$ cat config.mk
export PLATFORM = asap7
export DESIGN_NAME = pipe_ctrl_hazard
export DESIGN_NICKNAME = d
export VERILOG_FILES = /design/src/rtl/pipe_ctrl_hazard.sv
export SDC_FILE = /design/constraint.sdc
export NUM_CORES = 1
export LEC_CHECK = 0
export BUFFER_PORTS_ARGS = -buffer_cell BUFx4_ASAP7_75t_R
export CORE_ASPECT_RATIO = 1.75
export CORE_UTILIZATION = 40
export CORNER = BC
export CTS_BUF_LIST = BUFx16f_ASAP7_75t_R
export DETAILED_ROUTE_END_ITERATION = 8
export GPL_ROUTABILITY_DRIVEN = 0
export MAX_ROUTING_LAYER = M5
export PLACE_DENSITY = 0.69
export SLEW_MARGIN = 20
export SYNTH_ARGS = -nofsm -noshare
export SYNTH_HDL_FRONTEND = slang
export SYNTH_SLANG_ARGS = --single-unit
$ cat constraint.sdc
# times in ps, capacitances in fF
create_clock -name clk -period 302 [get_ports clk]
set_input_delay 90.6 -clock clk [delete_from_list [all_inputs] [get_ports clk]]
set_output_delay 90.6 -clock clk [all_outputs]
set_load 1 [all_outputs]
$ cat src/rtl/pipe_ctrl_hazard.sv
// Pipeline control carrier ID->EX->MEM->WB with RAW/load-use hazard stall, branch/jump flush.
// Define PIPE_CTRL_FWD_EN to generate EX operand forwarding selects and stall only on load-use.
module pipe_ctrl_hazard #(
  parameter int unsigned REG_AW  = 5,
  parameter int unsigned ALUOP_W = 3
) (
  input  logic               clk,
  input  logic               reset,
  input  logic               id_valid,
  input  logic               id_regDst,
  input  logic               id_jump,
  input  logic               id_branch,
  input  logic               id_memRead,
  input  logic               id_memToReg,
  input  logic               id_regWrite,
  input  logic               id_ALUSrc,
  input  logic               id_memWrite,
  input  logic [ALUOP_W-1:0] id_ALUop,
  input  logic [REG_AW-1:0]  id_rs,
  input  logic [REG_AW-1:0]  id_rt,
  input  logic [REG_AW-1:0]  id_rd,
  input  logic               ex_branch_taken,
  output logic               stall,
  output logic               flush_ifid,
  output logic               ex_valid,
  output logic               ex_branch,
  output logic               ex_ALUSrc,
  output logic               ex_memRead,
  output logic [ALUOP_W-1:0] ex_ALUop,
  output logic [REG_AW-1:0]  ex_rs,
  output logic [REG_AW-1:0]  ex_rt,
  output logic               mem_valid,
  output logic               mem_memRead,
  output logic               mem_memWrite,
  output logic               wb_valid,
  output logic               wb_regWrite,
  output logic               wb_memToReg,
  output logic [REG_AW-1:0]  wb_dest,
  output logic [1:0]         fwd_a,
  output logic [1:0]         fwd_b
);

  typedef struct packed {
    logic               valid;
    logic               branch;
    logic               alu_src;
    logic               mem_read;
    logic               mem_write;
    logic               mem_to_reg;
    logic               reg_write;
    logic [ALUOP_W-1:0] alu_op;
    logic [REG_AW-1:0]  rs;
    logic [REG_AW-1:0]  rt;
    logic [REG_AW-1:0]  dest;
  } ex_stage_t;

  typedef struct packed {
    logic              valid;
    logic              mem_read;
    logic              mem_write;
    logic              mem_to_reg;
    logic              reg_write;
    logic [REG_AW-1:0] dest;
  } mem_stage_t;

  typedef struct packed {
    logic              valid;
    logic              reg_write;
    logic              mem_to_reg;
    logic [REG_AW-1:0] dest;
  } wb_stage_t;

  ex_stage_t  ex_d, ex_q;
  mem_stage_t mem_d, mem_q;
  wb_stage_t  wb_d, wb_q;

  logic              use_rs, use_rt;
  logic              branch_taken;
  logic              raw_hazard;
  logic [REG_AW-1:0] id_dest;

  // Register 0 is hardwired, so a zero destination never creates a dependency.
  function automatic logic hits(input logic [REG_AW-1:0] src, input logic used,
                                input logic writer, input logic [REG_AW-1:0] dst);
    return used & writer & (dst != '0) & (src == dst);
  endfunction

  always_comb begin
    use_rs       = id_valid;
    use_rt       = id_valid & (~id_ALUSrc | id_memWrite | id_branch);
    branch_taken = ex_q.valid & ex_q.branch & ex_branch_taken;
`ifdef PIPE_CTRL_FWD_EN
    raw_hazard = hits(id_rs, use_rs, ex_q.valid & ex_q.mem_read, ex_q.dest)
               | hits(id_rt, use_rt, ex_q.valid & ex_q.mem_read, ex_q.dest);
`else
    // WB is not checked: the regfile writes before it is read in the same cycle.
    raw_hazard = hits(id_rs, use_rs, ex_q.valid & ex_q.reg_write, ex_q.dest)
               | hits(id_rt, use_rt, ex_q.valid & ex_q.reg_write, ex_q.dest)
               | hits(id_rs, use_rs, mem_q.valid & mem_q.reg_write, mem_q.dest)
               | hits(id_rt, use_rt, mem_q.valid & mem_q.reg_write, mem_q.dest);
`endif
    stall      = raw_hazard & ~branch_taken & ~reset;
    flush_ifid = ~reset & (branch_taken | (id_valid & id_jump & ~stall));
  end

  always_comb begin
    id_dest = id_regDst ? id_rd : id_rt;
    ex_d    = '0;
    if (id_valid && !stall && !branch_taken) begin
      ex_d.valid      = 1'b1;
      ex_d.branch     = id_branch;
      ex_d.alu_src    = id_ALUSrc;
      ex_d.mem_read   = id_memRead;
      ex_d.mem_write  = id_memWrite;
      ex_d.mem_to_reg = id_memToReg;
      ex_d.reg_write  = id_regWrite & ~id_jump & (id_dest != '0);
      ex_d.alu_op     = id_ALUop;
      ex_d.rs         = id_rs;
      ex_d.rt         = id_rt;
      ex_d.dest       = id_dest;
    end
    mem_d = '{valid:      ex_q.valid,
              mem_read:   ex_q.mem_read,
              mem_write:  ex_q.mem_write,
              mem_to_reg: ex_q.mem_to_reg,
              reg_write:  ex_q.reg_write,
              dest:       ex_q.dest};
    wb_d  = '{valid:      mem_q.valid,
              reg_write:  mem_q.reg_write,
              mem_to_reg: mem_q.mem_to_reg,
              dest:       mem_q.dest};
  end

  always_ff @(posedge clk) begin
    if (reset) begin
      ex_q  <= '0;
      mem_q <= '0;
      wb_q  <= '0;
    end else begin
      ex_q  <= ex_d;
      mem_q <= mem_d;
      wb_q  <= wb_d;
    end
  end

  assign ex_valid     = ex_q.valid;
  assign ex_branch    = ex_q.branch;
  assign ex_ALUSrc    = ex_q.alu_src;
  assign ex_memRead   = ex_q.mem_read;
  assign ex_ALUop     = ex_q.alu_op;
  assign ex_rs        = ex_q.rs;
  assign ex_rt        = ex_q.rt;
  assign mem_valid    = mem_q.valid;
  assign mem_memRead  = mem_q.mem_read;
  assign mem_memWrite = mem_q.mem_write;
  assign wb_valid     = wb_q.valid;
  assign wb_regWrite  = wb_q.reg_write;
  assign wb_memToReg  = wb_q.mem_to_reg;
  assign wb_dest      = wb_q.dest;

`ifdef PIPE_CTRL_FWD_EN
  function automatic logic [1:0] fwd_sel(input logic [REG_AW-1:0] src);
    if (hits(src, 1'b1, mem_q.valid & mem_q.reg_write, mem_q.dest)) begin
      return 2'b10;
    end else if (hits(src, 1'b1, wb_q.valid & wb_q.reg_write, wb_q.dest)) begin
      return 2'b01;
    end
    return 2'b00;
  endfunction

  always_comb begin
    fwd_a = fwd_sel(ex_q.rs);
    fwd_b = fwd_sel(ex_q.rt);
  end
`else
  assign fwd_a = 2'b00;
  assign fwd_b = 2'b00;
`endif

endmodule

$ cat asap7_excerpts/config.mk
# Excerpt of asap7/config.mk
# A value set with ?= is a default, which the design's own settings replace.
export DONT_USE_CELLS          = *x1p*_ASAP7* *xp*_ASAP7*
export DONT_USE_CELLS          += SDF* ICG*
export PLACE_DENSITY ?= 0.60
export MIN_ROUTING_LAYER       ?= M2
export MIN_CLK_ROUTING_LAYER   ?= M4
export MAX_ROUTING_LAYER       ?= M7
$ cat asap7_excerpts/tech.lef
# Excerpt of asap7/lef/asap7_tech_1x_201209.lef
LAYER M2
  TYPE ROUTING ;
  DIRECTION HORIZONTAL ;
  WIDTH 0.018 ;
  PITCH 0.045 0.036 ;
END M2
LAYER M3
  TYPE ROUTING ;
  DIRECTION VERTICAL ;
  PITCH 0.036 ;
  WIDTH 0.018 ;
END M3
LAYER M4
  TYPE ROUTING ;
  DIRECTION HORIZONTAL ;
  PITCH 0.048 ;
  WIDTH 0.024 ;
END M4
LAYER M5
  TYPE ROUTING ;
  DIRECTION VERTICAL ;
  PITCH 0.048 ;
  WIDTH 0.024 ;
END M5
LAYER M6
  TYPE ROUTING ;
  DIRECTION HORIZONTAL ;
  PITCH 0.064 ;
  WIDTH 0.032 ;
END M6
LAYER M7
  TYPE ROUTING ;
  DIRECTION VERTICAL ;
  PITCH 0.064 ;
  WIDTH 0.032 ;
  TYPE ROUTING ;
  DIRECTION VERTICAL ;
END M7
# Excerpt of asap7/lef/asap7sc7p5t_28_R_1x_220121a.lef
SITE asap7sc7p5t
  CLASS CORE ;
  SIZE 0.054 BY 0.270 ;
END asap7sc7p5t
$ cat asap7_excerpts/setRC.tcl
# Excerpt of asap7/setRC.tcl
# Resistance in kohm and capacitance in fF, per um of wire. Final timing uses extracted values instead.
set_layer_rc -layer M2 -resistance 4.62311E-02 -capacitance 1.84542E-01
set_layer_rc -layer M3 -resistance 3.63251E-02 -capacitance 1.53955E-01
set_layer_rc -layer M4 -resistance 2.03083E-02 -capacitance 1.89434E-01
set_layer_rc -layer M5 -resistance 1.93005E-02 -capacitance 1.71593E-01
set_layer_rc -layer M6 -resistance 1.18619E-02 -capacitance 1.76146E-01
set_layer_rc -layer M7 -resistance 1.25311E-02 -capacitance 1.47030E-01
set_wire_rc -signal -resistance 3.23151E-02 -capacitance 1.73323E-01
set_wire_rc -clock -resistance 5.13971E-02 -capacitance 1.44549E-01
$ cat asap7_excerpts/cells.lib
/* Excerpt of the cell library that the flow read, with its values unchanged. It holds, for a
   selection of cell families, the type with the most instances after synthesis. It also covers part
   of the worst setup path after synthesis. Some of that path's arcs have their delay table, with
   only the index points near the path's slews and loads. Where several tables fit an arc's edges,
   the slowest sets its delay; tables that set no delay on this path are left out. Further tables
   are examples, with their first few index points only. All files have the units and conditions of
   the first. Other cells, attributes and tables are omitted. */
/* asap7/lib/NLDM/asap7sc7p5t_INVBUF_RVT_FF_nldm_220122.lib.gz */
library (asap7sc7p5t_INVBUF_RVT_FF_nldm_211120) {
  delay_model : table_lookup;
  capacitive_load_unit (1,ff);
  leakage_power_unit : "1pW";
  time_unit : "1ps";
  voltage_unit : "1V";
  nom_temperature : 0;
  nom_voltage : 0.77;
  operating_conditions (PVT_0P77V_0C) {
    process : 1;
    temperature : 0;
    voltage : 0.77;
  }
  cell (INVx1_ASAP7_75t_R) {
    area : 0.04374;
    leakage_power () {
      value : 32.6162;
    }
    pin (Y) {
      direction : output;
      function : "!A";
    }
    pin (A) {
      direction : input;
      capacitance : 0.683716;
    }
  }
}
/* asap7/lib/NLDM/asap7sc7p5t_OA_RVT_FF_nldm_211120.lib.gz */
library (asap7sc7p5t_OA_RVT_FF_nldm_211120) {
  lu_table_template (delay_template_7x7_x1) {
    variable_1 : input_net_transition;
    variable_2 : total_output_net_capacitance;
  }
  cell (OA211x2_ASAP7_75t_R) {
    area : 0.11664;
    pin (Y) {
      direction : output;
      function : "(A1 * B * C) + (A2 * B * C)";
      timing () {
        related_pin : "A2";
        timing_sense : positive_unate;
        timing_type : combinational;
        cell_fall (delay_template_7x7_x1) {
          index_1 ("5, 10, 20");
          index_2 ("1.44, 2.88");
          values ( \
            "22.2619, 25.0591", \
            "23.5575, 26.3436", \
            "26.6167, 29.4031" \
          );
        }
      }
    }
    pin (A1) {
      direction : input;
      capacitance : 0.541166;
    }
    pin (A2) {
      direction : input;
      capacitance : 0.570419;
    }
    pin (B) {
      direction : input;
      capacitance : 0.437017;
    }
    pin (C) {
      direction : input;
      capacitance : 0.447261;
    }
  }
  cell (OA21x2_ASAP7_75t_R) {
    area : 0.10206;
    pin (Y) {
      direction : output;
      function : "(A1 * B) + (A2 * B)";
      timing () {
        related_pin : "B";
        timing_sense : positive_unate;
        timing_type : combinational;
        when : "(A1 * A2)";
        cell_fall (delay_template_7x7_x1) {
          index_1 ("5, 10, 20");
          index_2 ("1.44, 2.88");
          values ( \
            "12.4677, 14.5516", \
            "14.1352, 16.1933", \
            "17.1927, 19.2881" \
          );
        }
      }
    }
    pin (A1) {
      direction : input;
      capacitance : 0.618357;
    }
    pin (A2) {
      direction : input;
      capacitance : 0.64849;
    }
    pin (B) {
      direction : input;
      capacitance : 0.636321;
    }
  }
  cell (OA22x2_ASAP7_75t_R) {
    area : 0.1458;
    pin (Y) {
      direction : output;
      function : "(A1 * B1) + (A1 * B2) + (A2 * B1) + (A2 * B2)";
      timing () {
        related_pin : "B1";
        timing_sense : positive_unate;
        timing_type : combinational;
        when : "(A1 * A2 * !B2)";
        cell_fall (delay_template_7x7_x1) {
          index_1 ("5, 10");
          index_2 ("1.44, 2.88");
          values ( \
            "18.8804, 21.3939", \
            "20.0223, 22.5386" \
          );
        }
      }
    }
    pin (A1) {
      direction : input;
      capacitance : 0.610814;
    }
    pin (A2) {
      direction : input;
      capacitance : 0.649591;
    }
    pin (B1) {
      direction : input;
      capacitance : 0.563203;
    }
    pin (B2) {
      direction : input;
      capacitance : 0.618206;
    }
  }
}
/* asap7/lib/NLDM/asap7sc7p5t_SIMPLE_RVT_FF_nldm_211120.lib.gz */
library (asap7sc7p5t_SIMPLE_RVT_FF_nldm_250407) {
  lu_table_template (delay_template_7x7) {
    variable_1 : input_net_transition;
    variable_2 : total_output_net_capacitance;
  }
  power_lut_template (power_template_7x7) {
    variable_1 : input_transition_time;
    variable_2 : total_output_net_capacitance;
  }
  cell (OR5x1_ASAP7_75t_R) {
    area : 0.11664;
    pin (Y) {
      direction : output;
      function : "(A) + (B) + (C) + (D) + (E)";
      timing () {
        related_pin : "E";
        timing_sense : positive_unate;
        timing_type : combinational;
        cell_fall (delay_template_7x7) {
          index_1 ("5, 10");
          index_2 ("0.72, 1.44, 2.88");
          values ( \
            "31.5083, 34.6834, 39.835", \
            "32.3439, 35.5111, 40.6736" \
          );
        }
      }
    }
    pin (A) {
      direction : input;
      capacitance : 0.56734;
    }
    pin (B) {
      direction : input;
      capacitance : 0.522478;
    }
    pin (C) {
      direction : input;
      capacitance : 0.520474;
    }
    pin (D) {
      direction : input;
      capacitance : 0.52088;
    }
    pin (E) {
      direction : input;
      capacitance : 0.561649;
    }
  }
  cell (XNOR2x2_ASAP7_75t_R) {
    area : 0.16038;
    cell_leakage_power : 154.365;
    leakage_power () {
      value : 154.365;
    }
    pin (Y) {
      direction : output;
      function : "(A * B) + (!A * !B)";
      timing () {
        related_pin : "B";
        timing_sense : negative_unate;
        timing_type : combinational;
        when : "!A";
        cell_fall (delay_template_7x7) {
          index_1 ("5, 10, 20");
          index_2 ("1.44, 2.88");
          values ( \
            "24.56, 27.1547", \
            "25.7601, 28.3497", \
            "27.6704, 30.2613" \
          );
        }
      }
      internal_power () {
        related_pin : "B";
        rise_power (power_template_7x7) {
          index_1 ("5, 10, 20");
          index_2 ("1.44, 2.88");
          values ( \
            "1.28126, 1.30148", \
            "1.26902, 1.28803", \
            "1.2616, 1.28099" \
          );
        }
      }
    }
    pin (A) {
      direction : input;
      capacitance : 1.08224;
    }
    pin (B) {
      direction : input;
      capacitance : 1.01434;
    }
  }
}
/* asap7/lib/NLDM/asap7sc7p5t_SEQ_RVT_FF_nldm_220123.lib */
library (asap7sc7p5t_SEQ_RVT_FF_nldm_220123) {
  power_lut_template (passive_power_template_7x1) {
    variable_1 : input_transition_time;
  }
  cell (DFFHQNx1_ASAP7_75t_R) {
    area : 0.2916;
    leakage_power () {
      value : 150.698;
    }
    pin (QN) {
      direction : output;
      function : "IQN";
    }
    pin (CLK) {
      direction : input;
      capacitance : 0.52201;
      internal_power () {
        when : "(!D * !QN)";
        fall_power (passive_power_template_7x1) {
          index_1 ("5, 10, 20");
          values ( \
            "0.729938, 0.724046, 0.718802" \
          );
        }
      }
    }
    pin (D) {
      direction : input;
      capacitance : 0.62135;
    }
    ff (IQN,IQNN) {
      clocked_on : "CLK";
      next_state : "!D";
    }
  }
}
[Use of the excerpt's cells after synthesis]
Cells by type
  DFFHQNx1: number 43, total area 12.539 sq um
  INVx1: number 32, total area 1.400 sq um
  XNOR2x2: number 20, total area 3.208 sq um
  OR5x1: number 3, total area 0.350 sq um
  OA21x2: number 2, total area 0.204 sq um
  OA22x2: number 1, total area 0.146 sq um
  OA211x2: number 1, total area 0.117 sq um
  other types (16): number 89, total area 9.185 sq um
  total: number 191, total area 27.148 sq um

[Worst setup path after synthesis, arc by arc]
Ideal clock, no wire load.
Launch
  path kind: in2out
  arrival at the input port: 90.6 ps
Arc by arc
  XNOR2x2: arc B->Y, edge in and out rise->fall, input transition 0.0 ps, load 0.56 fF, arc delay 21.8 ps
  OR5x1: arc E->Y, edge in and out fall->fall, input transition 6.7 ps, load 0.63 fF, arc delay 31.4 ps
  OA21x2: arc B->Y, edge in and out fall->fall, input transition 10.8 ps, load 1.50 fF, arc delay 14.5 ps
  OA22x2: arc B1->Y, edge in and out fall->fall, input transition 8.2 ps, load 1.67 fF, arc delay 20.0 ps
  OA211x2: arc A2->Y, edge in and out fall->fall, input transition 9.3 ps, load 1.00 fF, arc delay 22.5 ps
End of the path
  arrival: 200.8 ps
  required time: 211.4 ps
  path slack: 10.6 ps

==> impl_metrics.tcl <==
set metrics [dict create \
    setup_viol 2 \
    synth.avg_cell_area_sq_um 0.142 \
    crit_path_cell_trace "BUFx12f > XNOR2x2 > OR5x1 > OA21x2 > OA22x2 > OA211x2 > BUFx6f" \
    synthCells 191 \
    post-dp-hpwl_um 383 \
    floorplan.die_area_sq_um 106 \
    power_switching_uw 109 \
    drive_above_1_share_pct 53.7 \
    synthToLayoutAreaGrowth_pct 38.3 \
    dr_total_vias 1558 \
    grt_overflow 0 \
    finClkSkew_ps 1.68 \
    final_critical_path_setup_slack_ps -18.5 \
    die_w_um 8.23 \
    grt_setup_unrepaired "yes" \
    path_class "primary input to output port" \
    timing.critical_path.arrival_ps 230 \
    synthFlopType "DFFHQNx1" \
    powerDensity_nw_per_um2 14300 \
    mappedNetlistArea_sq_um 27.1 \
    yosys_warnings 1 \
    seq_area_frac_synth_pct 46.2 \
    routedWlPerCell_um 1.33 \
    cts.root.buffer_cell "BUFx16f" \
    combPwrFrac_pct 14.5 \
    setup.worst_path.end_class "output port" \
    wl_m3_um 251 \
    pin_count 64 \
    final_total_negative_setup_slack_ps -34.8 \
    synthDominantCellAreaShare_pct 46.2 \
    route.detailed.drc 0 \
    num-fill-cells 322 \
    m2_length_um 115 \
    effective_utilization_at_floorplan_pct 40.8 \
    cts_inserted_buffers 5 \
    netlist-cell-type-count 23 \
    run_status "complete, but fails checks" \
    cts-hold-fix-buffers 0 \
    worst_slack_after_detailed_placement_ps -31.3 \
    timing.max_cap.violations 0 \
    r2r_setup_slack_ps 84 \
    clk_latency_ps 31 \
    die_h_um 12.9 \
    buffer_ports.inserted 59 \
    grtUsageTotal_pct 7.41 \
    synthDominantAreaCellType "DFFHQNx1" \
    cts_num_sinks 43 \
    final_nets 286 \
    final_max_slew_viol_count 0 \
    final_hold_violating_endpoints 0 \
    clockBufferDepth 2 \
    timing_worst_slew_pin_value_ps 53.9 \
    synth.top_cells.by_count "DFFHQNx1 (43), INVx1 (32), NOR2x1 (20), XNOR2x2 (20)" \
    firstDrtPassIters 2 \
    drt_iter0_drc 12 \
    worst-endpoint-required_ps 211 \
    synth_most_common_cell "DFFHQNx1" \
    final.period_utilization_pct 106 \
    power_report.internal_total_uw 428 \
    switching_share_pct 20.4 \
    grt_max_degree 19 \
    min_path_type "register to register" \
    crit_slowest_cell "OR5x1" \
    timing.slew.headroom_pct 83.2 \
    core_area_sq_um 66.5 \
    crit_family "compound AO/OA/AOI/OAI gates" \
    crit_path_start_kind "primary input" \
    htreeDepth 2 \
    sequentialPowerShare_pct 42.7 \
    floorplan.rows 40 \
    max_stage_delay_ps 34 \
    cellLeakagePower_uw 0.0258 \
    route.antenna.remaining_nets 0 \
    totalPowerFinal_uw 538 \
    post-route-min-period_ps 321 \
    tritoncts_clock_tree "done" \
    grt_first_pass_wirelength_um 722 \
    synth.top_cells.by_area "DFFHQNx1 (46%), XNOR2x2 (12%), AND2x4 (10%)" \
    final_design_area_no_fill_sq_um 37.6 \
    clock.fmax_mhz 3120 \
    post_dp_cell_area_sq_um 35.3 \
    p_clk_share_pct 42.8 \
    timing.critical_path.fanout_max 3 \
    via_count_of_the_first_global_routing_pass 1669 \
    wl_m4_um 32 \
    post_synthesis_sequential_element_count 43 \
    route.final.wire_length_um 447 \
    failed_checks "setup timing" \
    n_antenna_cell 0 \
    avg_vias_per_cell 4.65 \
    vdd_drop_max_mv 3.57 \
    synthArstFlopShare_pct 0 \
    cp.buffers_inverters 2 \
    clk_pin_slew_ps 8 \
]
[registers in the layout, indices dropped and copies added (netlist names)]
signal and flops:
ex_ALUSrc 1, ex_memRead 1, ex_rs 5, ex_rt 5
ex_branch 1, wb_dest 5, wb_regWrite 1, mem_valid 1
wb_valid 1, wb_memToReg 1, mem_memWrite 1, ex_ALUop 3
mem_memRead 1, ex_valid 1, ex_q 8, mem_q 7
[cells by family after synthesis]
| group | count (synthesis) | share of synthesized area (%) |
|---|---|---|
| and+or+nand+nor | 61 | 24.9 |
| buffers and inverters | 53 | 11.8 |
| DFF | 43 | 46.2 |
| xor gates and xnor gates | 20 | 11.8 |
| AOI/OAI and AO/OA | 13 | 5.16 |
| other | 1 | 0.161 |
[per-stage QoR]
step | instances | hold slack, ps | utilization (%)
2_1_floorplan | 194 | 32.8 | -
3_3_place_gp | 329 | 33.1 | 53.1
3_5_place_dp | 329 | 33.1 | 53.1
4_1_cts | 335 | 32.8 | 56.2
5_1_grt | 335 | 34.2 | 56.5
6_report | 335 | 32.1 | 56.5
[layout make-up]
class	instances	area, sq um	area share (%)
Multi-Input combinational cell	94	11.4	30.3
Clock inverter	1	0.0437	0.116
Timing Repair Buffer	76	8.09	21.5
Inverter	32	1.40	3.73
Tap cell	80	2.33	6.21
Clock buffer	5	1.60	4.27
Sequential cell	43	12.5	33.4
Tie cell	4	0.175	0.466
[path summary, 6_finish.rpt]
path | startpoint | to | cells past startpoint
worst min-delay path | ex_q[19] | mem_q[6] | 1
worst max register to register | ex_q[3] | ex_ALUop[1] | 7
worst min register to register | ex_q[19] | mem_q[6] | 1
worst max-delay path | id_rs[1] | flush_ifid | 7
[repair_timing]
item	in CTS	in global routing
setup endpoints to repair	2	2
pin swaps	16	8
setup buffers	0	0
gates resized for setup	16	4
[metal layers]
layer / track usage [%] / vias to the layer above / part of all wire, %
M3: 13.5 / 79 / 56
M6: - / 0 / 0
M2: 7.41 / 746 / 26
M7: - / - / 0
M5: 4.33 / 0 / 11
M4: 2.35 / 47 / 7.2
M1: - / 686 / -
[power by group through the flow]
stage          sequential, uW  clock (uW)  combinational, uW
5_1_grt                   230         239               81.1
6_report                  230         230               78.1
2_1_floorplan             234           0               47.6
3_5_place_dp              234           0               75.9
4_1_cts                   230         233               77.8
3_3_place_gp              234           0               75.3
[cells in the final DEF (no fill, tap or decap), types with 2 or more instances in the layout]
cell      count
BUFx12f       2
OR5x1         3
AND5x1        2
AND2x4       19
TIELOx1       4
INVx1        33
AO21x1        8
DFFHQNx1     43
BUFx4        47
AND2x2        9
OA21x2        2
XNOR2x2      20
BUFx4f        6
BUFx16f       5
BUFx6f        4
NOR2x1       20
OR4x1         3
BUFx3        17
No activity file was read; power rests on OpenSTA's default activity.
